File: src/rtl/uart_pkg.sv
// Shared UART definitions: transmit FSM encoding, parity-type codes and line idle level.
package uart_pkg;

    typedef enum logic [2:0] {
        ST_IDLE   = 3'd0,
        ST_START  = 3'd1,
        ST_DATA   = 3'd2,
        ST_PARITY = 3'd3,
        ST_STOP   = 3'd4
    } tx_state_e;

    localparam logic PAR_EVEN  = 1'b0;
    localparam logic PAR_ODD   = 1'b1;
    localparam logic LINE_IDLE = 1'b1;

endpackage

File: src/rtl/uart_tx_bit_timer.sv
// Loadable bit-period down-counter: load sets period-1, bit_done is high in the cycle the count sits at 0.
// Single-cycle response to load; period must be at least 1 (the caller clamps a zero prescale).
module uart_tx_bit_timer #(
    parameter int PRESCALE_WIDTH = 6
) (
    input  logic                      clk,
    input  logic                      rst_n,
    input  logic                      load,
    input  logic                      run,
    input  logic [PRESCALE_WIDTH-1:0] period,
    output logic                      bit_done
);

    logic [PRESCALE_WIDTH-1:0] cnt_q;
    logic [PRESCALE_WIDTH-1:0] cnt_d;

    always_comb begin
        cnt_d = cnt_q;
        if (load) begin
            cnt_d = period - PRESCALE_WIDTH'(1);
        end else if (cnt_q != '0) begin
            cnt_d = cnt_q - PRESCALE_WIDTH'(1);
        end
    end

    always_ff @(posedge clk) begin
        if (!rst_n) begin
            cnt_q <= '0;
        end else begin
            cnt_q <= cnt_d;
        end
    end

    assign bit_done = run && (cnt_q == '0);

endmodule

File: src/rtl/uart_tx_frame.sv
// UART transmitter: start, DATA_WIDTH bits LSB-first, optional parity, one stop bit, PRESCALE clocks per bit.
// Line and Busy change one edge after accept; requests while Busy are dropped, so the source holds DATA_VALID until Busy rises.
module uart_tx_frame
    import uart_pkg::*;
#(
    parameter int DATA_WIDTH     = 8,
    parameter int PRESCALE_WIDTH = 6
) (
    input  logic                      CLK,
    input  logic                      RSTn,
    input  logic [DATA_WIDTH-1:0]     P_DATA,
    input  logic                      DATA_VALID,
    input  logic                      PAR_EN,
    input  logic                      PAR_TYP,
    input  logic [PRESCALE_WIDTH-1:0] PRESCALE,
    output logic                      TX_OUT,
    output logic                      Busy
);

    localparam int              CNT_W    = $clog2(DATA_WIDTH);
    localparam logic [CNT_W-1:0] LAST_BIT = CNT_W'(DATA_WIDTH - 1);

    tx_state_e                 state_q, state_d;
    logic [DATA_WIDTH-1:0]     shift_q, shift_d;
    logic [CNT_W-1:0]          bit_cnt_q, bit_cnt_d;
    logic                      par_en_q, par_en_d;
    logic                      par_bit_q, par_bit_d;
    logic [PRESCALE_WIDTH-1:0] presc_q, presc_d;
    logic                      tx_q, tx_d;
    logic                      busy_q, busy_d;

    logic                      load;
    logic                      bit_done;
    logic [PRESCALE_WIDTH-1:0] presc_eff;
    logic [PRESCALE_WIDTH-1:0] period;

    assign presc_eff = (PRESCALE == '0) ? PRESCALE_WIDTH'(1) : PRESCALE;
    // On accept the latched prescale is not yet valid, so feed the timer straight from the port.
    assign period    = (state_q == ST_IDLE) ? presc_eff : presc_q;

    uart_tx_bit_timer #(
        .PRESCALE_WIDTH (PRESCALE_WIDTH)
    ) u_bit_timer (
        .clk      (CLK),
        .rst_n    (RSTn),
        .load     (load),
        .run      (state_q != ST_IDLE),
        .period   (period),
        .bit_done (bit_done)
    );

    always_ff @(posedge CLK) begin
        if (!RSTn) begin
            state_q   <= ST_IDLE;
            shift_q   <= '0;
            bit_cnt_q <= '0;
            par_en_q  <= 1'b0;
            par_bit_q <= 1'b0;
            presc_q   <= '0;
            tx_q      <= LINE_IDLE;
            busy_q    <= 1'b0;
        end else begin
            state_q   <= state_d;
            shift_q   <= shift_d;
            bit_cnt_q <= bit_cnt_d;
            par_en_q  <= par_en_d;
            par_bit_q <= par_bit_d;
            presc_q   <= presc_d;
            tx_q      <= tx_d;
            busy_q    <= busy_d;
        end
    end

    always_comb begin
        state_d   = state_q;
        shift_d   = shift_q;
        bit_cnt_d = bit_cnt_q;
        par_en_d  = par_en_q;
        par_bit_d = par_bit_q;
        presc_d   = presc_q;
        load      = 1'b0;
        unique case (state_q)
            ST_IDLE: begin
                if (DATA_VALID && !busy_q) begin
                    state_d   = ST_START;
                    shift_d   = P_DATA;
                    par_en_d  = PAR_EN;
                    par_bit_d = (^P_DATA) ^ (PAR_TYP == PAR_ODD);
                    presc_d   = presc_eff;
                    load      = 1'b1;
                end
            end
            ST_START: begin
                if (bit_done) begin
                    state_d   = ST_DATA;
                    bit_cnt_d = '0;
                    load      = 1'b1;
                end
            end
            ST_DATA: begin
                if (bit_done) begin
                    load = 1'b1;
                    if (bit_cnt_q == LAST_BIT) begin
                        state_d = par_en_q ? ST_PARITY : ST_STOP;
                    end else begin
                        shift_d   = shift_q >> 1;
                        bit_cnt_d = bit_cnt_q + CNT_W'(1);
                    end
                end
            end
            ST_PARITY: begin
                if (bit_done) begin
                    state_d = ST_STOP;
                    load    = 1'b1;
                end
            end
            ST_STOP: begin
                if (bit_done) begin
                    state_d = ST_IDLE;
                end
            end
            default: state_d = ST_IDLE;
        endcase
    end

    // Line level is decoded from the next state so TX_OUT lands on the same edge as the state change.
    always_comb begin
        tx_d   = LINE_IDLE;
        busy_d = (state_d != ST_IDLE);
        unique case (state_d)
            ST_START:  tx_d = 1'b0;
            ST_DATA:   tx_d = shift_d[0];
            ST_PARITY: tx_d = par_bit_d;
            default:   tx_d = LINE_IDLE;
        endcase
    end

    assign TX_OUT = tx_q;
    assign Busy   = busy_q;

endmodule

File: config.mk
export PLATFORM = ihp-sg13g2
export DESIGN_NAME = uart_tx_frame
export DESIGN_NICKNAME = d
export VERILOG_FILES = /design/src/rtl/uart_pkg.sv /design/src/rtl/uart_tx_bit_timer.sv /design/src/rtl/uart_tx_frame.sv
export SDC_FILE = /design/constraint.sdc
export NUM_CORES = 1
export LEC_CHECK = 0
export BUFFER_PORTS_ARGS = -buffer_cell sg13g2_buf_2
export CAP_MARGIN = 20
export CORE_MARGIN = 20
export CORE_UTILIZATION = 41
export DETAILED_ROUTE_END_ITERATION = 8
export SLEW_MARGIN = 15
export SYNTH_ARGS = -nofsm -noshare
export SYNTH_HDL_FRONTEND = slang
export SYNTH_SLANG_ARGS = --single-unit
File: constraint.sdc
create_clock -name CLK -period 2.7 [get_ports CLK]
set_input_delay 0.54 -clock CLK [delete_from_list [all_inputs] [get_ports CLK]]
set_output_delay 0.54 -clock CLK [all_outputs]
set_load 0.01 [all_outputs]
==> results.toml, run 1 <==
[outcome]
status = "finished clean"

[setup_path]
path_class = "flip-flop to flip-flop"
ff2ff_path_depth = 8
worst-path-max-fanout = 7
required_ns = 2.80
crit_path_start_kind = "flip-flop"
endpoint_kind = "flip-flop"
regToRegSetupSlack_ns = 0.95
critical_path_arrival_ns = 1.85

[timing]
finalHoldViolations = 0
report.final.slew_viol_count = 0
worstMarginPinSlew_ns = 0.311
setup_tns_ns = 0
slew_headroom_pct = 87.6
setup_viol = 0
rsz0062_at_grt = "no"
fmax_mhz = 571
timing.final.crit_share_pct = 64.8
period_needed_ns = 1.75
fin_worst_skew_ns = 0.00319
drv_fanout = 0

[cts]
htree_levels = 3
clock_latency_ns = 0.22
numCtsBuffers = 9
clock_path_buffers = 2
cts-root-buf = "buf_4"
clock_sinks = 30
cts_setup_buffers = 0
cts_resized = 0
tritoncts = "built"
hold_buffers = 0
path_clk_slew_ns = 0.04

[place]
numPortBuffers = 20
place_congestion = 0.495
placed_cells = 249
hpwl_mm = 3.93
placed_cell_area_um2 = 3510

[synthesis]
syn_inst = 201
synth_top_area_cell = "dfrbpq_1"
yosys.area.top_type_share_pct = 46.0
yosysWarnings = 1
synth_cell_types = 32
synth-seq-area-share_pct = 46.0
synth.most_common_cell = "dfrbpq_1"
syn_area_per_cell_um2 = 15.9
synthFlopType = "dfrbpq_1"
ys_seq_elements = 30
synth_area_leaders = "dfrbpq_1, a21oi_1, nand2_1"
synth_common_cells = "dfrbpq_1, a21oi_1, nand2_1, nor2_1, xnor2_1"
synth.cell_area_um2 = 3190

[grt]
grt_pass1_wl_mm = 8.33
grt-ovfl-total = 0
grt_pass1_vias = 1515
grt_max_degree = 9
grt.total_usage_pct = 4.65
antenna_found_initial = 0

[routing]
viasPerCell = 5.49
dr.pass1.iters = 4
ant_nets = 0
post-route-drc-count = 0
drt_iter0_markers = 57
wirelength_mm = 5.00
wl_per_cell_um = 19.2
vias = 1428

[worst_hold_path]
whs_path_depth = 2
hp-class = "flip-flop to flip-flop"

[die]
well_tap_count = 0
die_h_um = 128
pin_count = 21
dieArea_um2 = 16400
core-area_um2 = 7300
num_rows = 22
initial_core_util_pct = 43.7
die_w_um = 128

[finish]
final_cell_count_no_fill = 260
layout-drive-gt1-share_pct = 13.5
area_delta_synth_final_pct = 14.5
diodes = 0
final_nets = 279
final_cell_area_um2 = 3660

[pwr]
peakVddDrop_v = 0.00212
power_density_nw_per_um2 = 382
leakage_nw = 238

[job]
drv_cap = 0
[final timing paths]
kind,start,to
max,state_q[2],u_bit_timer.cnt_q[5]
min,shift_q[5],shift_q[5]
max reg2reg,state_q[2],u_bit_timer.cnt_q[5]
min reg2reg,shift_q[5],shift_q[5]
[where the power goes]
part           switching, mW  internal [mW]  total, mW
clock network          0.105          0.124      0.229
registers             0.0417          0.728      0.769
logic                  0.220          0.176      0.396
[per-stage QoR]
| stage | hold slack, ns | power [mW] | worst slack [ns] | util (%) |
|---|---|---|---|---|
| final | 0.301 | 1.40 | 0.950 | 50.0 |
| after global placement | 0.280 | 1.17 | 1.01 | 48.1 |
| after global routing | 0.321 | 1.49 | 0.812 | 50.0 |
| after detailed placement | 0.288 | 1.17 | 0.931 | 48.1 |
| after CTS | 0.299 | 1.40 | 0.955 | 50.0 |
| after floorplan | 0.265 | 1.11 | 1.32 | - |
[flip-flops by register name, summed over array words and instances (netlist names)]
name and count:
presc_q 6, Busy 1, par_bit_q 1, u_bit_timer.cnt_q 6, TX_OUT 1, shift_q 8
par_en_q 1, state_q 3, bit_cnt_q 3
[cells by family (layout without fill, tap and decap cells)]
group	count (synthesis)	in the layout	share of synthesized area, %
buf+inv	16	46	5.23
xor+xnor	13	13	5.91
mux	5	5	2.84
simple gates	93	93	26.6
other cells	1	30	0.227
flops	30	30	46.0
compound gates	43	43	13.1
[layer usage]
metal	wire, um	track usage, %	up-vias
Metal1	-	-	808
Metal2	2540	10.8	610
Metal3	2420	8.09	10
Metal4	36	0	0
Metal5	0	0	-
[cells in the final DEF, fill, tap and decap left out, drive strengths merged, types with 6 or more instances in the layout]
cell type,instances
a21oi,24
a22oi,7
and2,9
buf,37
dfrbpq,30
inv,9
nand2,25
nand2b,6
nor2,19
nor3,9
nor4,6
o21ai,9
tiehi,30
xnor2,10
[critical path, stage by stage, from the launching register on]
cell and delay, ns:
dfrbpq_1 0.23, nor3_2 0.25, nand3b_1 0.32, buf_1 0.18
buf_1 0.14, and2_1 0.11, or4_1 0.23, xor2_1 0.11
nor2_1 0.05
[cell type report]
class,instances,area [um^2]
Fill cell,448,3650
Multi-Input combinational cell,154,1550
Sequential cell,30,1470
Timing Repair Buffer,28,240
Tie cell,30,218
Clock buffer,9,131
Inverter,7,38.1
Clock inverter,2,10.9
(Power assumes the default switching activity.)
==> run 2: changes to the inputs <==
==> constraint.sdc (replaced) <==
create_clock -name CLK -period 1.6 [get_ports CLK]
set_input_delay 0.32 -clock CLK [delete_from_list [all_inputs] [get_ports CLK]]
set_output_delay 0.32 -clock CLK [all_outputs]
set_load 0.01 [all_outputs]
==> run 2 against run 1 <==
Net effect:
- via count up 2.4%
- utilization up 0.62 points
- sequential share of layout area down 0.49 points
- sequential cell count unchanged
- worst setup slack worse by 0.72 ns
- worst hold slack worse by 0.027 ns
- wire length up 5.4%
- maximum frequency up 27%
- cell count up 2.3%
- critical path type unchanged
- critical endpoint unchanged
==> results.toml, run 2 (same netlist as run 1, synthesis figures left out) <==
[outcome]
status = "finished clean"

[routing]
vias = 1462
dr.pass1.iters = 4
post-route-drc-count = 0
viasPerCell = 5.50
ant_nets = 0
wirelength_mm = 5.27
drt_iter0_markers = 59
wl_per_cell_um = 19.8

[cts]
clock_latency_ns = 0.22
path_clk_slew_ns = 0.04
cts_setup_buffers = 0
numCtsBuffers = 9
htree_levels = 3
cts_resized = 0
clock_sinks = 30
clock_path_buffers = 2
tritoncts = "built"
cts-root-buf = "buf_4"
hold_buffers = 0

[grt]
grt-ovfl-total = 0
antenna_found_initial = 0
grt_pass1_wl_mm = 8.91
grt_pass1_vias = 1574
use_metal3_pct = 8.05
grtUsagemetal2_pct = 12.4
grt.total_usage_pct = 4.98
grt_util_metal4_pct = 0
grt_max_degree = 9
busiest_layer = "Metal2"

[timing]
rsz0062_at_grt = "no"
timing.final.crit_share_pct = 85.8
setup_viol = 0
slew_headroom_pct = 88.1
report.final.slew_viol_count = 0
period_needed_ns = 1.37
drv_fanout = 0
worstMarginPinSlew_ns = 0.299
fmax_mhz = 729
fin_worst_skew_ns = 0.00468
finalHoldViolations = 0
setup_tns_ns = 0

[die]
pin_count = 21
core-area_um2 = 7300
num_rows = 22
well_tap_count = 0
die_w_um = 128
initial_core_util_pct = 43.7
die_h_um = 128
dieArea_um2 = 16400

[pwr]
peakVddDrop_v = 0.00892
leakage_nw = 237
power_density_nw_per_um2 = 643

[setup_path]
path_cells = "nor4_2 > buf_1 > nand4_1 > and2_1 > mux2_1 > xor2_1 > nor2_1"
ff2ff_path_depth = 7
path_class = "flip-flop to flip-flop"
worst-path-max-fanout = 7
cpPeakStageDelay_ns = 0.21
critical_path_buf_inv_count = 1
path_depth = 7
endpoint_kind = "flip-flop"
worst_path_max_delay_cell = "dfrbpq_1"
crit_path_start_kind = "flip-flop"
critical_path.top_delay_family = "simple AND/OR/NAND/NOR gates"
critical_path_arrival_ns = 1.47
required_ns = 1.70

[worst_hold_path]
whs_path_depth = 3
hp-class = "input pin to flip-flop"

[job]
drv_cap = 0

[place]
place_congestion = 0.491
numPortBuffers = 20
hpwl_mm = 4.13

[finish]
diodes = 0
largest_reg_flops = 8
final_util_pct = 50.7
final_nets = 285
top_regs = "shift_q (8), presc_q (6), u_bit_timer.cnt_q (6)"
area_delta_synth_final_pct = 15.9
layout-drive-gt1-share_pct = 13.5
mostFrequentLayoutCells = "dfrbpq_1, tiehi, a21oi_1"
max_flop_register = "shift_q"
-- run 2: changes by cell type in the layout (fill, tap and decap cells not counted), sizes merged --
cell	previous run	this run
buf	37	43
-- run 2: layout make-up --
class                           instances  area [um^2]
Clock buffer                            9          131
Clock inverter                          2         10.9
Fill cell                             446         3600
Inverter                                7         38.1
Multi-Input combinational cell        154         1550
Sequential cell                        30         1470
Tie cell                               30          218
Timing Repair Buffer                   34          285
-- run 2: worst min-delay path, delay by kind of cell --
family,cells,cell delay [ns]
AOI/OAI and AO/OA,1,0.05
and+or+nand+nor,1,0.04
buffers and inverters,1,0.06
-- run 2: final timing paths --
path                                        endpoint                  from  slack, ns
worst min-delay path                        par_en_q                PAR_EN       0.27
worst max-delay path            u_bit_timer.cnt_q[5]  u_bit_timer.cnt_q[1]       0.23
worst min register to register          bit_cnt_q[2]          bit_cnt_q[2]       0.29
worst max register to register  u_bit_timer.cnt_q[5]  u_bit_timer.cnt_q[1]       0.23
-- run 2: power breakdown --
group	total, mW	internal (mW)	switching [mW]
sequential	1.30	1.23	0.0734
combinational	0.689	0.311	0.378
clock	0.389	0.209	0.180
-- run 2: per-stage QoR --
stage	area [um^2]	hold WS [ns]	instances	power, mW	setup slack (ns)
finish	3700	0.274	266	2.38	0.227
global route	3700	0.259	266	2.54	0.103
floorplan	3400	0.265	230	1.87	0.314
global placement	3560	0.279	255	2.00	0.240
detailed placement	3560	0.283	255	2.00	0.242
CTS	3700	0.267	266	2.40	0.232
-- run 2: per-layer routing --
layer	vias up	wire length [um]
Metal3	25	2460
Metal2	619	2660
Metal1	818	-
Metal5	-	0
Metal4	0	148
==> run 3: changes to the inputs <==
--- a/config.mk
+++ b/config.mk
@@ -5,6 +5,7 @@
 export SDC_FILE = /design/constraint.sdc
 export NUM_CORES = 1
 export LEC_CHECK = 0
+export ABC_AREA = 1
 export BUFFER_PORTS_ARGS = -buffer_cell sg13g2_buf_2
 export CAP_MARGIN = 20
 export CORE_MARGIN = 20
==> run 3 against run 2 <==
Net effect:
- register-to-register slack worse by 0.07 ns
- synthesized area fell by 6.2%
- sequential share of layout area increased by 1.8 points
- clock skew rose by 0.0044 ns
- critical path type unchanged
==> results.toml, run 3 <==
[synthesis]
synthFlopType = "dfrbpq_1"
syn_inst = 206
synth-seq-area-share_pct = 49.1
synth.cell_area_um2 = 2990
synth.most_common_cell = "dfrbpq_1"
synth_common_cells = "dfrbpq_1, nand2_1, a21oi_1, inv_1, nor2_1"
ys_seq_elements = 30
yosysWarnings = 1
synth_top_area_cell = "dfrbpq_1"
synth_comb_area_leader = "simple AND/OR/NAND/NOR gates"
synth_cell_types = 26
syn_area_per_cell_um2 = 14.5
muxShareOfSynthArea_pct = 0.606
synth_area_leaders = "dfrbpq_1, a21oi_1, nand2_1"
synth-compound-area-share_pct = 15.9
synth_xor_xnor_area_share_pct = 4.36
synthSimpleGateAreaFrac_pct = 24.3
yosys.area.top_type_share_pct = 49.1

[pwr]
power.total_mw = 2.65
power_density_nw_per_um2 = 748
power_frac_comb_pct = 33.9
power_frac_seq_pct = 51.1
p_int_mw = 1.85
switching_share_pct = 30.1
peakVddDrop_v = 0.00485
leakage_nw = 212
switchingPower_mw = 0.797
power_frac_clock_pct = 15.0

[cts]
hold_buffers = 0
clock_path_buffers = 2
path_clk_slew_ns = 0.04
cts_setup_buffers = 0
cts-root-buf = "buf_4"
htree_levels = 3
numCtsBuffers = 9
cts_resized = 0
clock_latency_ns = 0.23
clock_sinks = 30
tritoncts = "built"

[setup_path]
path_cells = "nor2_2 > nand2_2 > inv_1 > nand2_2 > nand2_2 > inv_2 > nand2_1 > nand2_2 > nor3_2 > nand3_1 > nand2b_1 > nor2b_2"
crit_path_start_kind = "flip-flop"
regToRegEndpoint = "u_bit_timer.cnt_q[5]"
cpPeakStageDelay_ns = 0.21
path_class = "flip-flop to flip-flop"
worst_path_max_delay_cell = "dfrbpq_1"
worst-path-max-fanout = 8
crit_start = "state_q[1]"
ff2ff_path_depth = 12
critical_path_arrival_ns = 1.54
critical_path_buf_inv_count = 2
regToRegSetupSlack_ns = 0.16
r2r_start = "state_q[1]"
path_common_cell = "nand2_2"
critical_path.top_delay_family = "simple AND/OR/NAND/NOR gates"
endpoint_kind = "flip-flop"
required_ns = 1.70

[finish]
final_cell_area_um2 = 3540
top_regs = "shift_q (8), presc_q (6), u_bit_timer.cnt_q (6)"
layout-drive-gt1-share_pct = 15.3
area_delta_synth_final_pct = 18.2
final_util_pct = 52.5
max_flop_register = "shift_q"
mostFrequentLayoutCells = "dfrbpq_1, tiehi, nand2_1"
final_nets = 287
fillers = 398
diodes = 0
largest_reg_flops = 8

[worst_hold_path]
hold_end = "bit_cnt_q[1]"
whs_path_depth = 2
hp-start = "bit_cnt_q[1]"
hp-class = "flip-flop to flip-flop"

[timing]
setup_tns_ns = 0
report.final.slew_viol_count = 0
worstMarginPinSlew_ns = 0.194
slew_headroom_pct = 92.3
period_needed_ns = 1.44
setup_viol = 0
drv_fanout = 0
hold_ws_ns = 0.304
timing.final.crit_share_pct = 90.0
finalHoldViolations = 0
rsz0062_at_grt = "no"
fin_worst_skew_ns = 0.00909
fmax_mhz = 694

[die]
pin_count = 21
die_w_um = 125
die_h_um = 125
num_rows = 21
dieArea_um2 = 15700
core-area_um2 = 6740
initial_core_util_pct = 44.4
well_tap_count = 0

[grt]
grt_pass1_vias = 1456
grt_pass1_wl_mm = 8.42
grt-ovfl-total = 0
grt_max_degree = 9
grt.total_usage_pct = 4.93
antenna_found_initial = 0

[outcome]
status = "finished clean"

[place]
hpwl_mm = 4.07
place_congestion = 0.490
placed_cell_area_um2 = 3400
numPortBuffers = 20

[routing]
ant_nets = 0
wirelength_mm = 5.10
metal2_length_mm = 2.82
wl_per_cell_um = 19.0
vias = 1364
drt_iter0_markers = 46
viasPerCell = 5.09
metal4WireLength_um = 68
dr.pass1.iters = 4
post-route-drc-count = 0
metal3_length_mm = 2.21

[job]
drv_cap = 0
[run 3: cell count changes after synthesis, sizes merged, moves of 3 or more]
cell and delta:
nor2 +6, nor4 -6, nor3 -4, mux2 -4
o21ai +8, buf -5, inv +17, and2 -8
xnor2 -4, nand2 +9, nand3 +3, nor2b +3
[run 3: per-layer routing]
| metal | part of all wire (%) | track usage (%) |
|---|---|---|
| Metal4 | 1.3 | 0 |
| Metal3 | 43 | 8.11 |
| Metal2 | 55 | 12.1 |
| Metal5 | 0 | 0 |
[run 3: worst reg2reg max path: stages, from the launching register on]
cell and delay, ns:
dfrbpq_1 0.21, nor2_2 0.09, nand2_2 0.12, inv_1 0.08, nand2_2 0.12, nand2_2 0.11, inv_2 0.04, nand2_1 0.04
nand2_2 0.08, nor3_2 0.14, nand3_1 0.13, nand2b_1 0.06, nor2b_2 0.10
[run 3: power by group through the flow]
stage	sequential, mW	combinational, mW	clock (mW)
2_1_floorplan	1.35	0.708	0
3_3_place_gp	1.36	0.887	0
3_5_place_dp	1.37	0.895	0
4_1_cts	1.35	0.901	0.408
5_1_grt	1.37	1.02	0.437
6_report	1.35	0.898	0.397
[run 3: final cells by class]
| type | instances | area (um^2) | share of cell area, % |
|---|---|---|---|
| flip-flops and latches | 30 | 1470 | 41.5 |
| multi-input cells | 147 | 1350 | 38.2 |
| repair buffers | 26 | 225 | 6.36 |
| tie cells | 30 | 218 | 6.15 |
| inverters | 24 | 132 | 3.74 |
| clock buffers | 9 | 131 | 3.69 |
| clock inverters | 2 | 10.9 | 0.308 |
[run 3: how the worst max path moves through the flow]
stage,cells past startpoint,slack (ns),end
floorplan,10,0.35,u_bit_timer.cnt_q[5]
global placement,11,0.20,u_bit_timer.cnt_q[5]
detailed placement,11,0.14,u_bit_timer.cnt_q[5]
CTS,12,0.15,u_bit_timer.cnt_q[5]
global route,12,0.004,u_bit_timer.cnt_q[5]
finish,12,0.16,u_bit_timer.cnt_q[5]
[run 3: logic make-up (layout without fill, tap and decap cells)]
group,count (synthesis),in the layout
XOR/XNOR,9,9
flip-flops,30,30
other,1,30
AND/OR/NAND/NOR,87,87
buffers and inverters,28,61
multiplexers,1,1
AO/OA/AOI/OAI,50,50
[run 3: per-stage QoR]
stage | cells | setup slack [ns]
CTS | 268 | 0.152
global placement | 257 | 0.196
detailed placement | 257 | 0.137
global route | 268 | 0.00375
floorplan | 235 | 0.347
finish | 268 | 0.160
